### config.mk
export PLATFORM = ihp-sg13g2
export DESIGN_NAME = elastic_pipe
export DESIGN_NICKNAME = d
export VERILOG_FILES = /design/src/rtl/mm_pkg.sv /design/src/rtl/elastic_stage.sv /design/src/rtl/elastic_pipe.sv
export SDC_FILE = /design/constraint.sdc
export NUM_CORES = 1
export LEC_CHECK = 0
export ABC_CLOCK_PERIOD_IN_PS = 1300
export BUFFER_PORTS_ARGS = -buffer_cell sg13g2_buf_2
export CORE_MARGIN = 22
export CORE_UTILIZATION = 55
export DETAILED_ROUTE_END_ITERATION = 10
export GPL_TIMING_DRIVEN = 0
export PLACE_DENSITY = 0.89
export SYNTH_ARGS = -nofsm -noshare
export SYNTH_HDL_FRONTEND = slang
export SYNTH_SLANG_ARGS = --single-unit
### constraint.sdc
create_clock -name clk -period 1.3 [get_ports clk]
set_clock_uncertainty 0.05 [all_clocks]
set_input_delay 0.195 -clock clk [delete_from_list [all_inputs] [get_ports clk]]
set_output_delay 0.195 -clock clk [all_outputs]
set_load 0.03 [all_outputs]
### src/rtl/mm_pkg.sv
// rtl/mm_pkg.sv - shared constants and helpers for the matrix-multiplication datapath
package mm_pkg;

    // Elastic stage occupancy states
    localparam logic [1:0] ST_EMPTY = 2'd0;
    localparam logic [1:0] ST_ONE   = 2'd1;
    localparam logic [1:0] ST_TWO   = 2'd2;

    localparam int DEFAULT_DATA_WIDTH = 18;

    // Bits needed to hold an occupancy of 0..2*depth
    function automatic int cnt_width(input int depth);
        return $clog2(2 * depth + 1);
    endfunction

endpackage

### src/rtl/elastic_stage.sv
// rtl/elastic_stage.sv - one fully registered valid/ready stage with a skid slot
module elastic_stage
    import mm_pkg::*;
#(
    parameter int DATA_WIDTH = DEFAULT_DATA_WIDTH
) (
    input  logic                  clk,
    input  logic                  rst,
    input  logic                  flush,
    input  logic [DATA_WIDTH-1:0] up_data,
    input  logic                  up_valid,
    output logic                  up_ready,
    output logic [DATA_WIDTH-1:0] down_data,
    output logic                  down_valid,
    input  logic                  down_ready
);

    logic [1:0]            state;
    logic [DATA_WIDTH-1:0] main_q;
    logic [DATA_WIDTH-1:0] skid_q;
    logic                  full_q;
    logic                  accept;

    // Ready is held as a registered "full" flag so it clears to 0 on reset
    // and ready reads 1 straight out of reset without a combinational path.
    assign up_ready   = ~full_q;
    assign accept     = up_valid & ~full_q;
    assign down_valid = (state != ST_EMPTY);
    assign down_data  = main_q;

    // Occupancy FSM: main register feeds downstream, skid catches the word
    // that arrives in the cycle the downstream stalls.
    always_ff @(posedge clk or negedge rst) begin
        if (!rst) begin
            state  <= ST_EMPTY;
            main_q <= '0;
            skid_q <= '0;
            full_q <= 1'b0;
        end else if (flush) begin
            state  <= ST_EMPTY;
            full_q <= 1'b0;
        end else begin
            case (state)
                ST_EMPTY: begin
                    if (accept) begin
                        state  <= ST_ONE;
                        main_q <= up_data;
                    end
                end
                ST_ONE: begin
                    if (accept && down_ready) begin
                        main_q <= up_data;
                    end else if (accept) begin
                        state  <= ST_TWO;
                        skid_q <= up_data;
                        full_q <= 1'b1;
                    end else if (down_ready) begin
                        state <= ST_EMPTY;
                    end
                end
                ST_TWO: begin
                    if (down_ready) begin
                        state  <= ST_ONE;
                        main_q <= skid_q;
                        full_q <= 1'b0;
                    end
                end
                default: begin
                    state  <= ST_EMPTY;
                    full_q <= 1'b0;
                end
            endcase
        end
    end

endmodule

### src/rtl/elastic_pipe.sv
// rtl/elastic_pipe.sv - DEPTH-stage elastic retiming pipe with flush and occupancy count
module elastic_pipe
    import mm_pkg::*;
#(
    parameter  int DATA_WIDTH = DEFAULT_DATA_WIDTH,
    parameter  int DEPTH      = 2,
    localparam int CNT_W      = cnt_width(DEPTH)
) (
    input  logic                  clk,
    input  logic                  rst,
    input  logic                  flush,
    input  logic [DATA_WIDTH-1:0] in_data,
    input  logic                  in_valid,
    output logic                  in_ready,
    output logic [DATA_WIDTH-1:0] out_data,
    output logic                  out_valid,
    input  logic                  out_ready,
    output logic [CNT_W-1:0]      count
);

    if (DEPTH < 1 || DEPTH > 16) begin : g_bad_depth
        $error("elastic_pipe: DEPTH must be in 1..16");
    end

    // Handshake chain: index k is the upstream side of stage k
    logic [DATA_WIDTH-1:0] data_c [0:DEPTH];
    logic [DEPTH:0]        valid_c;
    logic [DEPTH:0]        ready_c;
    logic                  in_xfer;
    logic                  out_xfer;

    assign data_c[0]      = in_data;
    assign valid_c[0]     = in_valid & ~flush;
    assign ready_c[DEPTH] = out_ready;

    // Flush blocks intake in its own cycle so the cleared pipe starts empty
    assign in_ready  = ready_c[0] & ~flush;
    assign out_data  = data_c[DEPTH];
    assign out_valid = valid_c[DEPTH];

    assign in_xfer  = in_valid & in_ready;
    assign out_xfer = out_valid & out_ready;

    for (genvar k = 0; k < DEPTH; k++) begin : g_stage
        elastic_stage #(
            .DATA_WIDTH(DATA_WIDTH)
        ) u_stage (
            .clk        (clk),
            .rst        (rst),
            .flush      (flush),
            .up_data    (data_c[k]),
            .up_valid   (valid_c[k]),
            .up_ready   (ready_c[k]),
            .down_data  (data_c[k+1]),
            .down_valid (valid_c[k+1]),
            .down_ready (ready_c[k+1])
        );
    end

    // Occupancy tracks transfers at both ends; a word leaving in the flush
    // cycle is already delivered, so flush simply zeroes the count.
    always_ff @(posedge clk or negedge rst) begin
        if (!rst) begin
            count <= '0;
        end else if (flush) begin
            count <= '0;
        end else if (in_xfer && !out_xfer) begin
            count <= count + CNT_W'(1);
        end else if (out_xfer && !in_xfer) begin
            count <= count - CNT_W'(1);
        end
    end

endmodule

==> impl_metrics.ini, run 1 <==
[drt]
wire_per_inst_um = 32.3
drt-total-wl_um = 13500
dr.first_iter.drc_count = 208
route.antenna.remaining_nets = 0
viasPerCell = 6.48
drc = 0
num_vias = 2695
dr.pass1.iters = 4

[cells_and_area]
nFillCells = 474
diodes = 0
final_cell_mix = mux2_1 (110), dfrbpq_1 (76), buf_1 (49)
layout_commonest_cell = mux2_1
layout.cells.non_filler = 416
drive_above_1_share_pct = 24.3
final_util_pct = 69.9
finalNetCount = 426
syn_to_final_growth_pct = 23.8

[power_and_ir_drop]
p_int_mw = 5.53
comb_power_share_pct = 15.7
p_switching_mw = 1.37
clock_power_share_pct = 23.9
p_total_mw = 6.90
p_leak_nw = 315
p_seq_share_pct = 60.4
switching_share_pct = 19.9
power_density_nw_per_um2 = 805
max-vdd-ir-drop_uv = 8720

[floorplanning]
core.rowCount = 29
ios = 46
core_um2 = 12300
fp.dieH_um = 156
initial_core_util_pct = 56.5
dieArea_um2 = 24400
n_tap_cell = 0
die_x_um = 156

[sta]
fmax_ghz = 0.763
relSlewSlack_pct = 89.7
fin_crit_ns = 1.31
setup_viol = 8
maxSlewViolCount = 0
min_period_over_period_pct = 101
hold_violations = 0
max_slew.worst_pin.slew_ns = 0.258
drv_fanout = 1
fin_ws_ns = -0.0114

[placed_design]
dp_cells = 356
place_ws_ns = -0.508
portBuffers = 45
hpwlAfterDp_um = 8060
gp_congestion = 0.486

[setup_path]
path_max_fanout = 8
startpoint_type = flop
r2r-end = g_stage[1].u_stage.skid_q[13]$_DFFE_PN0P_
slowest_stage = dfrbpq_2
rr_startpoint = g_stage[0].u_stage.state[1]$_DFFE_PN0P_
cpMostUsedCell = buf_8
cp.required_ns = 1.47
critPathMaxStageDelay_ns = 0.21
arrival_ns = 1.48
path_class = reg2reg
worstRegToRegCells = 8
r2r_slack_ns = -0.01
cp.buffers_inverters = 4
critical-path-top-delay-family = simple AND/OR/NAND/NOR gates
endpoint_kind = flop
cp_cell_sequence = nor2_2 > nor4_2 > and3_1 > buf_8 > buf_8 > buf_8 > buf_4 > mux2_1

[run_status]
outcome = complete, but fails checks
violations = max-fanout violations, negative setup slack

[grt]
overflow = 0
track_usage_pct = 6.67
grt_start_max_net_pins = 17
grt_pass1_vias = 2673
grt_pass1_wl_um = 17900
antenna_found_initial = 0

[clocking]
clock_sinks = 81
htreeDepth = 4
clk_latency_ns = 0.34
clk_pin_slew_ns = 0.04
cts_made_buffers = 17
cts_tree = done
root_buffer = buf_4
ctsLongestPathBuffers = 2

[logic_synthesis]
yosys_register_bits = 81
synth.distinct_cells = 26
syn_avg_cell_area_um2 = 24.5
synth_nets = 306
syn_inst = 283
yosysWarnings = 1
yosysSeqAreaShare_pct = 57.3
netlist_area_um2 = 6930
synthFlopType = dfrbpq_1

[worst_hold_path]
min_path_cells = 2
hold_end = g_stage[0].u_stage.skid_q[5]$_DFFE_PN0P_
hold_path.class = in2reg
hp-start = in_data[5]

[flow_run]
maxCapViolations = 0
==> area by class of cell <==
class	count	area, um2	area share, %
Multi-Input combinational cell	165	2540	29.7
Sequential cell	81	3980	46.4
Clock inverter	15	81.6	0.952
Timing Repair Buffer	101	1130	13.2
Inverter	6	39.9	0.466
Clock buffer	17	392	4.57
Buffer	31	410	4.78
==> stage by stage <==
| stage | hold slack [ns] | area, um2 | setup TNS (ns) |
|---|---|---|---|
| floorplan | 0.203 | 6930 | 0 |
| global placement | 0.257 | 7340 | -12.18 |
| detailed placement | 0.258 | 7540 | -18.63 |
| CTS | 0.00162 | 8250 | 0 |
| global route | -0.00256 | 8570 | -1.00 |
| finish | 0.0267 | 8570 | -0.0507 |
==> synthesized netlist by cell type, drive strengths merged, types with 2 or more instances <==
master  count  area (um2)
nor2       12        90.7
mux2      110        2000
nand2       4        29.0
xnor2       3        43.5
and3        2        25.4
nand2b      5        45.4
buf        31         396
nor3        3        27.2
a22oi       5        54.2
o21ai       5        45.4
or2         3        27.2
a21oi       5        45.4
dfrbpq     81        3970
inv         6        32.7
nor2b       3        30.8
==> registers in the layout, summed over array words and instances, names as in the netlist <==
register / flops
g_stage.u_stage.skid_q: 36
g_stage.u_stage.down_data: 36
g_stage.u_stage.state: 4
g_stage.u_stage.full_q: 2
count: 3
==> per-layer routing <==
metal / global-route usage [%] / wire [um] / up-vias
Metal3: 9.71 / 5050 / 94
Metal5: 0 / 55 / -
Metal4: 0 / 789 / 4
Metal1: - / - / 1307
Metal2: 18.0 / 7560 / 1290
==> cell families after synthesis <==
logic type	after synthesis	share of synthesized area, %
xor+xnor	3	0.629
buf+inv	37	6.18
simple gates	36	4.82
mux	110	28.8
compound gates	16	2.28
flops	81	57.3
==> worst max-delay path by stage <==
stage	cells after the start	start	endpoint	slack, ns
after floorplan	6	g_stage[1].u_stage.full_q$_DFFE_PN0P_	g_stage[0].u_stage.skid_q[10]$_DFFE_PN0P_	0.22
after global placement	1	rst	g_stage[1].u_stage.down_data[1]$_DFFE_PN0P_	-0.16
after detailed placement	8	g_stage[1].u_stage.full_q$_DFFE_PN0P_	g_stage[0].u_stage.skid_q[13]$_DFFE_PN0P_	-0.51
after CTS	8	g_stage[1].u_stage.state[0]$_DFFE_PN0P_	g_stage[1].u_stage.down_data[4]$_DFFE_PN0P_	0.006
after global routing	8	g_stage[0].u_stage.state[1]$_DFFE_PN0P_	g_stage[1].u_stage.skid_q[15]$_DFFE_PN0P_	-0.07
final	8	g_stage[0].u_stage.state[1]$_DFFE_PN0P_	g_stage[1].u_stage.skid_q[13]$_DFFE_PN0P_	-0.01
==> power by group through the flow <==
stage / sequential [mW] / combinational (mW) / clock [mW]
after detailed placement: 4.18 / 0.996 / 0
after global placement: 4.18 / 0.959 / 0
after CTS: 4.15 / 1.02 / 1.65
after global routing: 4.20 / 1.15 / 1.78
after floorplan: 4.14 / 0.692 / 0
final: 4.17 / 1.08 / 1.65
==> timing repair <==
item / CTS / global route
hold buffers: 1 / 11
endpoints found under the hold margin: 1 / 11
pin swaps: 4 / 8
resized for setup: 36 / 13
endpoints found under the setup margin: 69 / 32
gates cloned: 0 / 0
setup buffers: 11 / 5
(Power assumes the default switching activity.)
==> run 2: changes to the inputs <==
--- a/config.mk
+++ b/config.mk
@@ -11,7 +11,9 @@
 export CORE_UTILIZATION = 55
 export DETAILED_ROUTE_END_ITERATION = 10
 export GPL_TIMING_DRIVEN = 0
+export HOLD_SLACK_MARGIN = 0.06
 export PLACE_DENSITY = 0.89
 export SYNTH_ARGS = -nofsm -noshare
 export SYNTH_HDL_FRONTEND = slang
+export SYNTH_HIERARCHICAL = 1
 export SYNTH_SLANG_ARGS = --single-unit
==> impl_metrics.ini, run 2 <==
[cells_and_area]
layout_commonest_cell = mux2_1
finalNetCount = 403
drive_above_1_share_pct = 25.2
layout.cells.non_filler = 393
syn_to_final_growth_pct = 23.2
final_cell_area_um2 = 8320
final_cell_mix = mux2_1 (109), dfrbpq_1 (78), buf_2 (49)
diodes = 0

[grt]
grt_pass1_vias = 2606
gr-usage-metal3_pct = 9.82
track_usage_pct = 6.94
antenna_found_initial = 0
grt_pass1_wl_um = 18300
grt_start_max_net_pins = 17
overflow = 0
grt.metal2_usage_pct = 19.1
busiest_layer = Metal2
grtUsagemetal4_pct = 0

[logic_synthesis]
netlist_area_um2 = 6760
synth-compound-area-share_pct = 2.15
yosysMostFrequentCell = mux2_1
synth.distinct_cells = 24
syn_avg_cell_area_um2 = 25.8
yosysSeqAreaShare_pct = 58.7
synth_comb_area_leader = multiplexers
synth.mux.area_fraction_pct = 29.3
syn_inst = 262
yosys-top-cells-area = dfrbpq_1 (59%), mux2_1 (29%), buf_8 (2.1%)
synthXorXnorAreaFrac_pct = 1.07
yosysWarnings = 5
synth_top_area_cell = dfrbpq_1
synth_nets = 285
yosysTopAreaCellShare_pct = 58.7
yosys_register_bits = 81
synthFlopType = dfrbpq_1
synth-simple-area-share_pct = 5.05
synth.cells.most_frequent = mux2_1 (109), dfrbpq_1 (81), inv_1 (8), buf_8 (6), nor2_1 (6)

[placed_design]
hpwlAfterDp_um = 8210
portBuffers = 45
dp_cells = 335
gp_congestion = 0.481
placed_cell_area_um2 = 7370

[floorplanning]
dieArea_um2 = 24000
core_um2 = 12100
ios = 46
die_x_um = 155
n_tap_cell = 0
fp.dieH_um = 155
initial_core_util_pct = 55.8
core.rowCount = 29

[sta]
fmax_ghz = 0.793
min_period_over_period_pct = 97.1
drv_fanout = 1
max_slew.worst_pin.slew_ns = 0.267
maxSlewViolCount = 0
setup_tns_ns = 0
setup_viol = 0
hold_violations = 0
fin_crit_ns = 1.26
relSlewSlack_pct = 89.3

[clocking]
clk_pin_slew_ns = 0.04
cts_tree = done
clock_sinks = 81
htreeDepth = 4
clk_latency_ns = 0.34
ctsLongestPathBuffers = 2
cts_made_buffers = 17
root_buffer = buf_4

[setup_path]
cp_cell_sequence = or2_1 > nor2b_2 > nand3_1 > buf_4 > buf_8 > buf_8 > buf_4 > mux2_1
path_max_fanout = 8
cp.required_ns = 1.47
arrival_ns = 1.43
endpoint_kind = flop
r2r_slack_ns = 0.04
startpoint_type = flop
critPathMaxStageDelay_ns = 0.22
cp.buffers_inverters = 4
critical-path-top-delay-family = buffers and inverters
slowest_stage = dfrbpq_2
path_class = reg2reg

[drt]
dr.pass1.iters = 4
num_vias = 2460
route.antenna.remaining_nets = 0
viasPerCell = 6.26
drt-metal2-wl_um = 6910
drc = 0
dr.first_iter.drc_count = 104
wire_per_inst_um = 29.6
route.metal4.wl_um = 219
wl_metal3_um = 4500
drt-total-wl_um = 11600

[worst_hold_path]
hold_path.class = in2reg

[power_and_ir_drop]
p_leak_nw = 316
p_total_mw = 6.44
max-vdd-ir-drop_uv = 10800
power_density_nw_per_um2 = 774

[flow_run]
maxCapViolations = 0

[run_status]
outcome = complete, but fails checks
violations = max-fanout violations
## run 2: path summary, 6_finish.rpt
kind | start | end | cells after the start
setup / recovery | g_stage[0].u_stage/state[1]$_DFFE_PN0P_ | g_stage[1].u_stage/skid_q[11]$_DFFE_PN0P_ | 8
min in group asynchronous | rst | g_stage[1].u_stage/skid_q[16]$_DFFE_PN0P_ | 2
hold / removal | flush | g_stage[0].u_stage/state[1]$_DFFE_PN0P_ | 3
hold reg to reg | g_stage[1].u_stage/down_data[10]$_DFFE_PN0P_ | g_stage[1].u_stage/down_data[10]$_DFFE_PN0P_ | 1
setup reg to reg | g_stage[0].u_stage/state[1]$_DFFE_PN0P_ | g_stage[1].u_stage/skid_q[11]$_DFFE_PN0P_ | 8
max in group asynchronous | rst | g_stage[1].u_stage/skid_q[4]$_DFFE_PN0P_ | 4
## run 2: area by class of cell
cell class                      instances  area [um2]
Clock buffer                           17         392
Timing Repair Buffer                   99        1080
Buffer                                 12         207
Clock inverter                         15        81.6
Fill cell                             471        3780
Multi-Input combinational cell        161        2540
Inverter                                8        45.4
Sequential cell                        81        3970
## run 2: through the flow
step,utilization (%),setup slack [ns],hold WS [ns]
2_1_floorplan,-,0.291,0.195
5_1_grt,68.7,-0.0145,0.0969
4_1_cts,68.2,0.00355,0.0786
6_report,68.7,0.0382,0.103
3_3_place_gp,59.2,-0.163,0.256
3_5_place_dp,60.9,-0.728,0.259
## run 2: power breakdown
| group | internal (mW) | switching (mW) |
|---|---|---|
| combinational | 0.422 | 0.407 |
| clock | 0.963 | 0.684 |
| sequential | 3.83 | 0.136 |
| total | 5.21 | 1.23 |
## run 2: cell families (layout without fill, tap and decap cells)
logic type / after synthesis / count (layout)
buffers and inverters: 20 / 151
AND/OR/NAND/NOR: 34 / 34
multiplexers: 109 / 109
AO/OA/AOI/OAI: 13 / 13
XOR/XNOR: 5 / 5
flip-flops: 81 / 81
## run 2: metal layers
| layer | vias up | part of all wire (%) |
|---|---|---|
| Metal5 | - | 0 |
| Metal4 | 0 | 1.9 |
| Metal3 | 46 | 39 |
| Metal2 | 1170 | 59 |
| Metal1 | 1244 | - |
## run 2: repair_timing
action,4_1_cts,5_1_grt
pin swaps,0,1
resized for setup,20,5
hold buffers,21,0
hold endpoints to repair,21,0
setup buffers,1,5
endpoints found under the setup margin,39,32
## run 2: worst min-delay path, delay by kind of cell
family	cells	cell delay [ns]
AOI/OAI and AO/OA	1	0.06
and+or+nand+nor	1	0.10
buffers and inverters	1	0.10
==> run 3: changes to the inputs <==
--- a/config.mk
+++ b/config.mk
@@ -7,12 +7,14 @@
 export LEC_CHECK = 0
 export ABC_CLOCK_PERIOD_IN_PS = 1300
 export BUFFER_PORTS_ARGS = -buffer_cell sg13g2_buf_2
+export CELL_PAD_IN_SITES_DETAIL_PLACEMENT = 1
+export CELL_PAD_IN_SITES_GLOBAL_PLACEMENT = 1
 export CORE_MARGIN = 22
-export CORE_UTILIZATION = 55
+export CORE_UTILIZATION = 49
 export DETAILED_ROUTE_END_ITERATION = 10
 export GPL_TIMING_DRIVEN = 0
 export HOLD_SLACK_MARGIN = 0.06
-export PLACE_DENSITY = 0.89
+export PLACE_DENSITY = 0.92
 export SYNTH_ARGS = -nofsm -noshare
 export SYNTH_HDL_FRONTEND = slang
 export SYNTH_HIERARCHICAL = 1
==> impl_metrics.ini, run 3 (synthesis gave the netlist of run 2 again) <==
[setup_path]
critical-path-top-delay-family = simple AND/OR/NAND/NOR gates
endpoint_kind = flop
arrival_ns = 1.40
path_class = reg2reg
path_max_fanout = 6
cp.required_ns = 1.47
slowest_stage = dfrbpq_2
critPathMaxStageDelay_ns = 0.21
cp_cell_sequence = or2_1 > nor2b_2 > nand3_1 > buf_4 > buf_16 > buf_1 > mux2_1
cp.buffers_inverters = 3
startpoint_type = flop

[clocking]
root_buffer = buf_4
clk_pin_slew_ns = 0.04
cts_made_buffers = 17
ctsLongestPathBuffers = 2
clk_latency_ns = 0.34
htreeDepth = 4
clock_sinks = 81
cts_tree = done

[drt]
route.metal4.wl_um = 304
drt-total-wl_um = 13300
drc = 0
drt-metal2-wl_um = 7810
dr.max_layer_used = Metal4
num_vias = 2485
route.antenna.remaining_nets = 0
dr.pass1.iters = 4
wire_per_inst_um = 33.5
viasPerCell = 6.28
dr.first_iter.drc_count = 116
wl_metal3_um = 5140

[sta]
drv_fanout = 1
fmax_ghz = 0.809
fin_crit_ns = 1.24
relSlewSlack_pct = 89.1
setup_viol = 0
max_slew.worst_pin.slew_ns = 0.274
maxSlewViolCount = 0
setup_tns_ns = 0
min_period_over_period_pct = 95.1
rsz0062_at_grt = false
hold_violations = 0
fin_ws_ns = 0.0640
hold_ws_ns = 0.106

[floorplanning]
core.rowCount = 30
initial_core_util_pct = 50.9
core_um2 = 13300
dieArea_um2 = 26100
die_x_um = 161
fp.dieH_um = 161
n_tap_cell = 0
ios = 46

[grt]
grt_pass1_wl_um = 20300
grt_start_max_net_pins = 17
grt_pass1_vias = 2778
overflow = 0
antenna_found_initial = 0
track_usage_pct = 7.07

[cells_and_area]
final_cell_mix = mux2_1 (109), dfrbpq_1 (77), buf_2 (52)
layout_commonest_cell = mux2_1
layout.cells.non_filler = 396
nFillCells = 735
final_util_pct = 63.1
syn_to_final_growth_pct = 24.0
final_cell_area_um2 = 8380
drive_above_1_share_pct = 25.5
finalNetCount = 406
diodes = 0

[power_and_ir_drop]
comb_power_share_pct = 13.0
p_int_mw = 5.21
max-vdd-ir-drop_uv = 15000
switching_share_pct = 19.4
power_density_nw_per_um2 = 771
clock_power_share_pct = 25.3
p_switching_mw = 1.25
p_total_mw = 6.46
p_leak_nw = 338
p_seq_share_pct = 61.7

[placed_design]
hpwlAfterDp_um = 8790
gp_congestion = 0.508
placed_cell_area_um2 = 7370
portBuffers = 45
place_ws_ns = -0.554
dp_cells = 335

[run_status]
outcome = complete, but fails checks
violations = max-fanout violations

[flow_run]
maxCapViolations = 0

[worst_hold_path]
hold_path.class = in2reg
## run 3: cell types whose count changed in the layout (fill, tap and decap cells not counted)
cell,change
buf_1,+5
dfrbpq_1,-1
buf_2,+3
buf_16,+2
nand2b_1,-1
dfrbpq_2,+1
dlygate4sd3_1,-2
nand2b_2,+1
buf_4,-5
## run 3: worst min-delay path, cell delays in order
cell and delay, ns:
buf_2 0.09, or2_1 0.09, o21ai_1 0.07
## run 3: layer usage
metal   up-vias  global-route usage, %
Metal3       30                   9.76
Metal4        0                  0.158
Metal5        -                      0
Metal1     1257                      -
Metal2     1198                   19.6
## run 3: final timing paths
kind,from,end,slack (ns),depth (start not counted)
worst max-delay path,g_stage[0].u_stage/state[0]$_DFFE_PN0P_,g_stage[1].u_stage/skid_q[1]$_DFFE_PN0P_,0.06,7
worst min register to register,g_stage[1].u_stage/down_data[8]$_DFFE_PN0P_,g_stage[1].u_stage/down_data[8]$_DFFE_PN0P_,0.27,1
max in group asynchronous,rst,g_stage[0].u_stage/down_data[1]$_DFFE_PN0P_,0.39,4
worst min-delay path,out_ready,g_stage[1].u_stage/state[1]$_DFFE_PN0P_,0.11,3
min in group asynchronous,rst,g_stage[1].u_stage/skid_q[8]$_DFFE_PN0P_,0.19,2
worst max register to register,g_stage[0].u_stage/state[0]$_DFFE_PN0P_,g_stage[1].u_stage/skid_q[1]$_DFFE_PN0P_,0.06,7
## run 3: cell type report
cell class              count  area (um2)  share of cell area, %
flip-flops and latches     81        3980                   47.5
multi-input cells         161        2540                   30.4
inverters                   8        45.4                  0.542
repair buffers            104        1180                   14.1
plain buffers              10         160                   1.91
clock buffers              17         392                   4.68
clock inverters            15        81.6                  0.975
## run 3: power by group through the flow
stage	clock network, mW	logic [mW]	registers, mW
after global placement	0	0.757	3.99
after CTS	1.65	0.847	3.98
after floorplan	0	0.302	4.15
final	1.63	0.843	3.98
after global routing	1.76	0.899	4.01
after detailed placement	0	0.792	4.00
## run 3: timing repair
item                                    in CTS  in global routing
hold endpoints to repair                    19                  0
pin swaps                                    2                  3
resized for setup                           22                 11
setup buffers                                6                  6
endpoints found under the setup margin      52                 33
hold buffers                                19                  0
cloned                                       0                  0
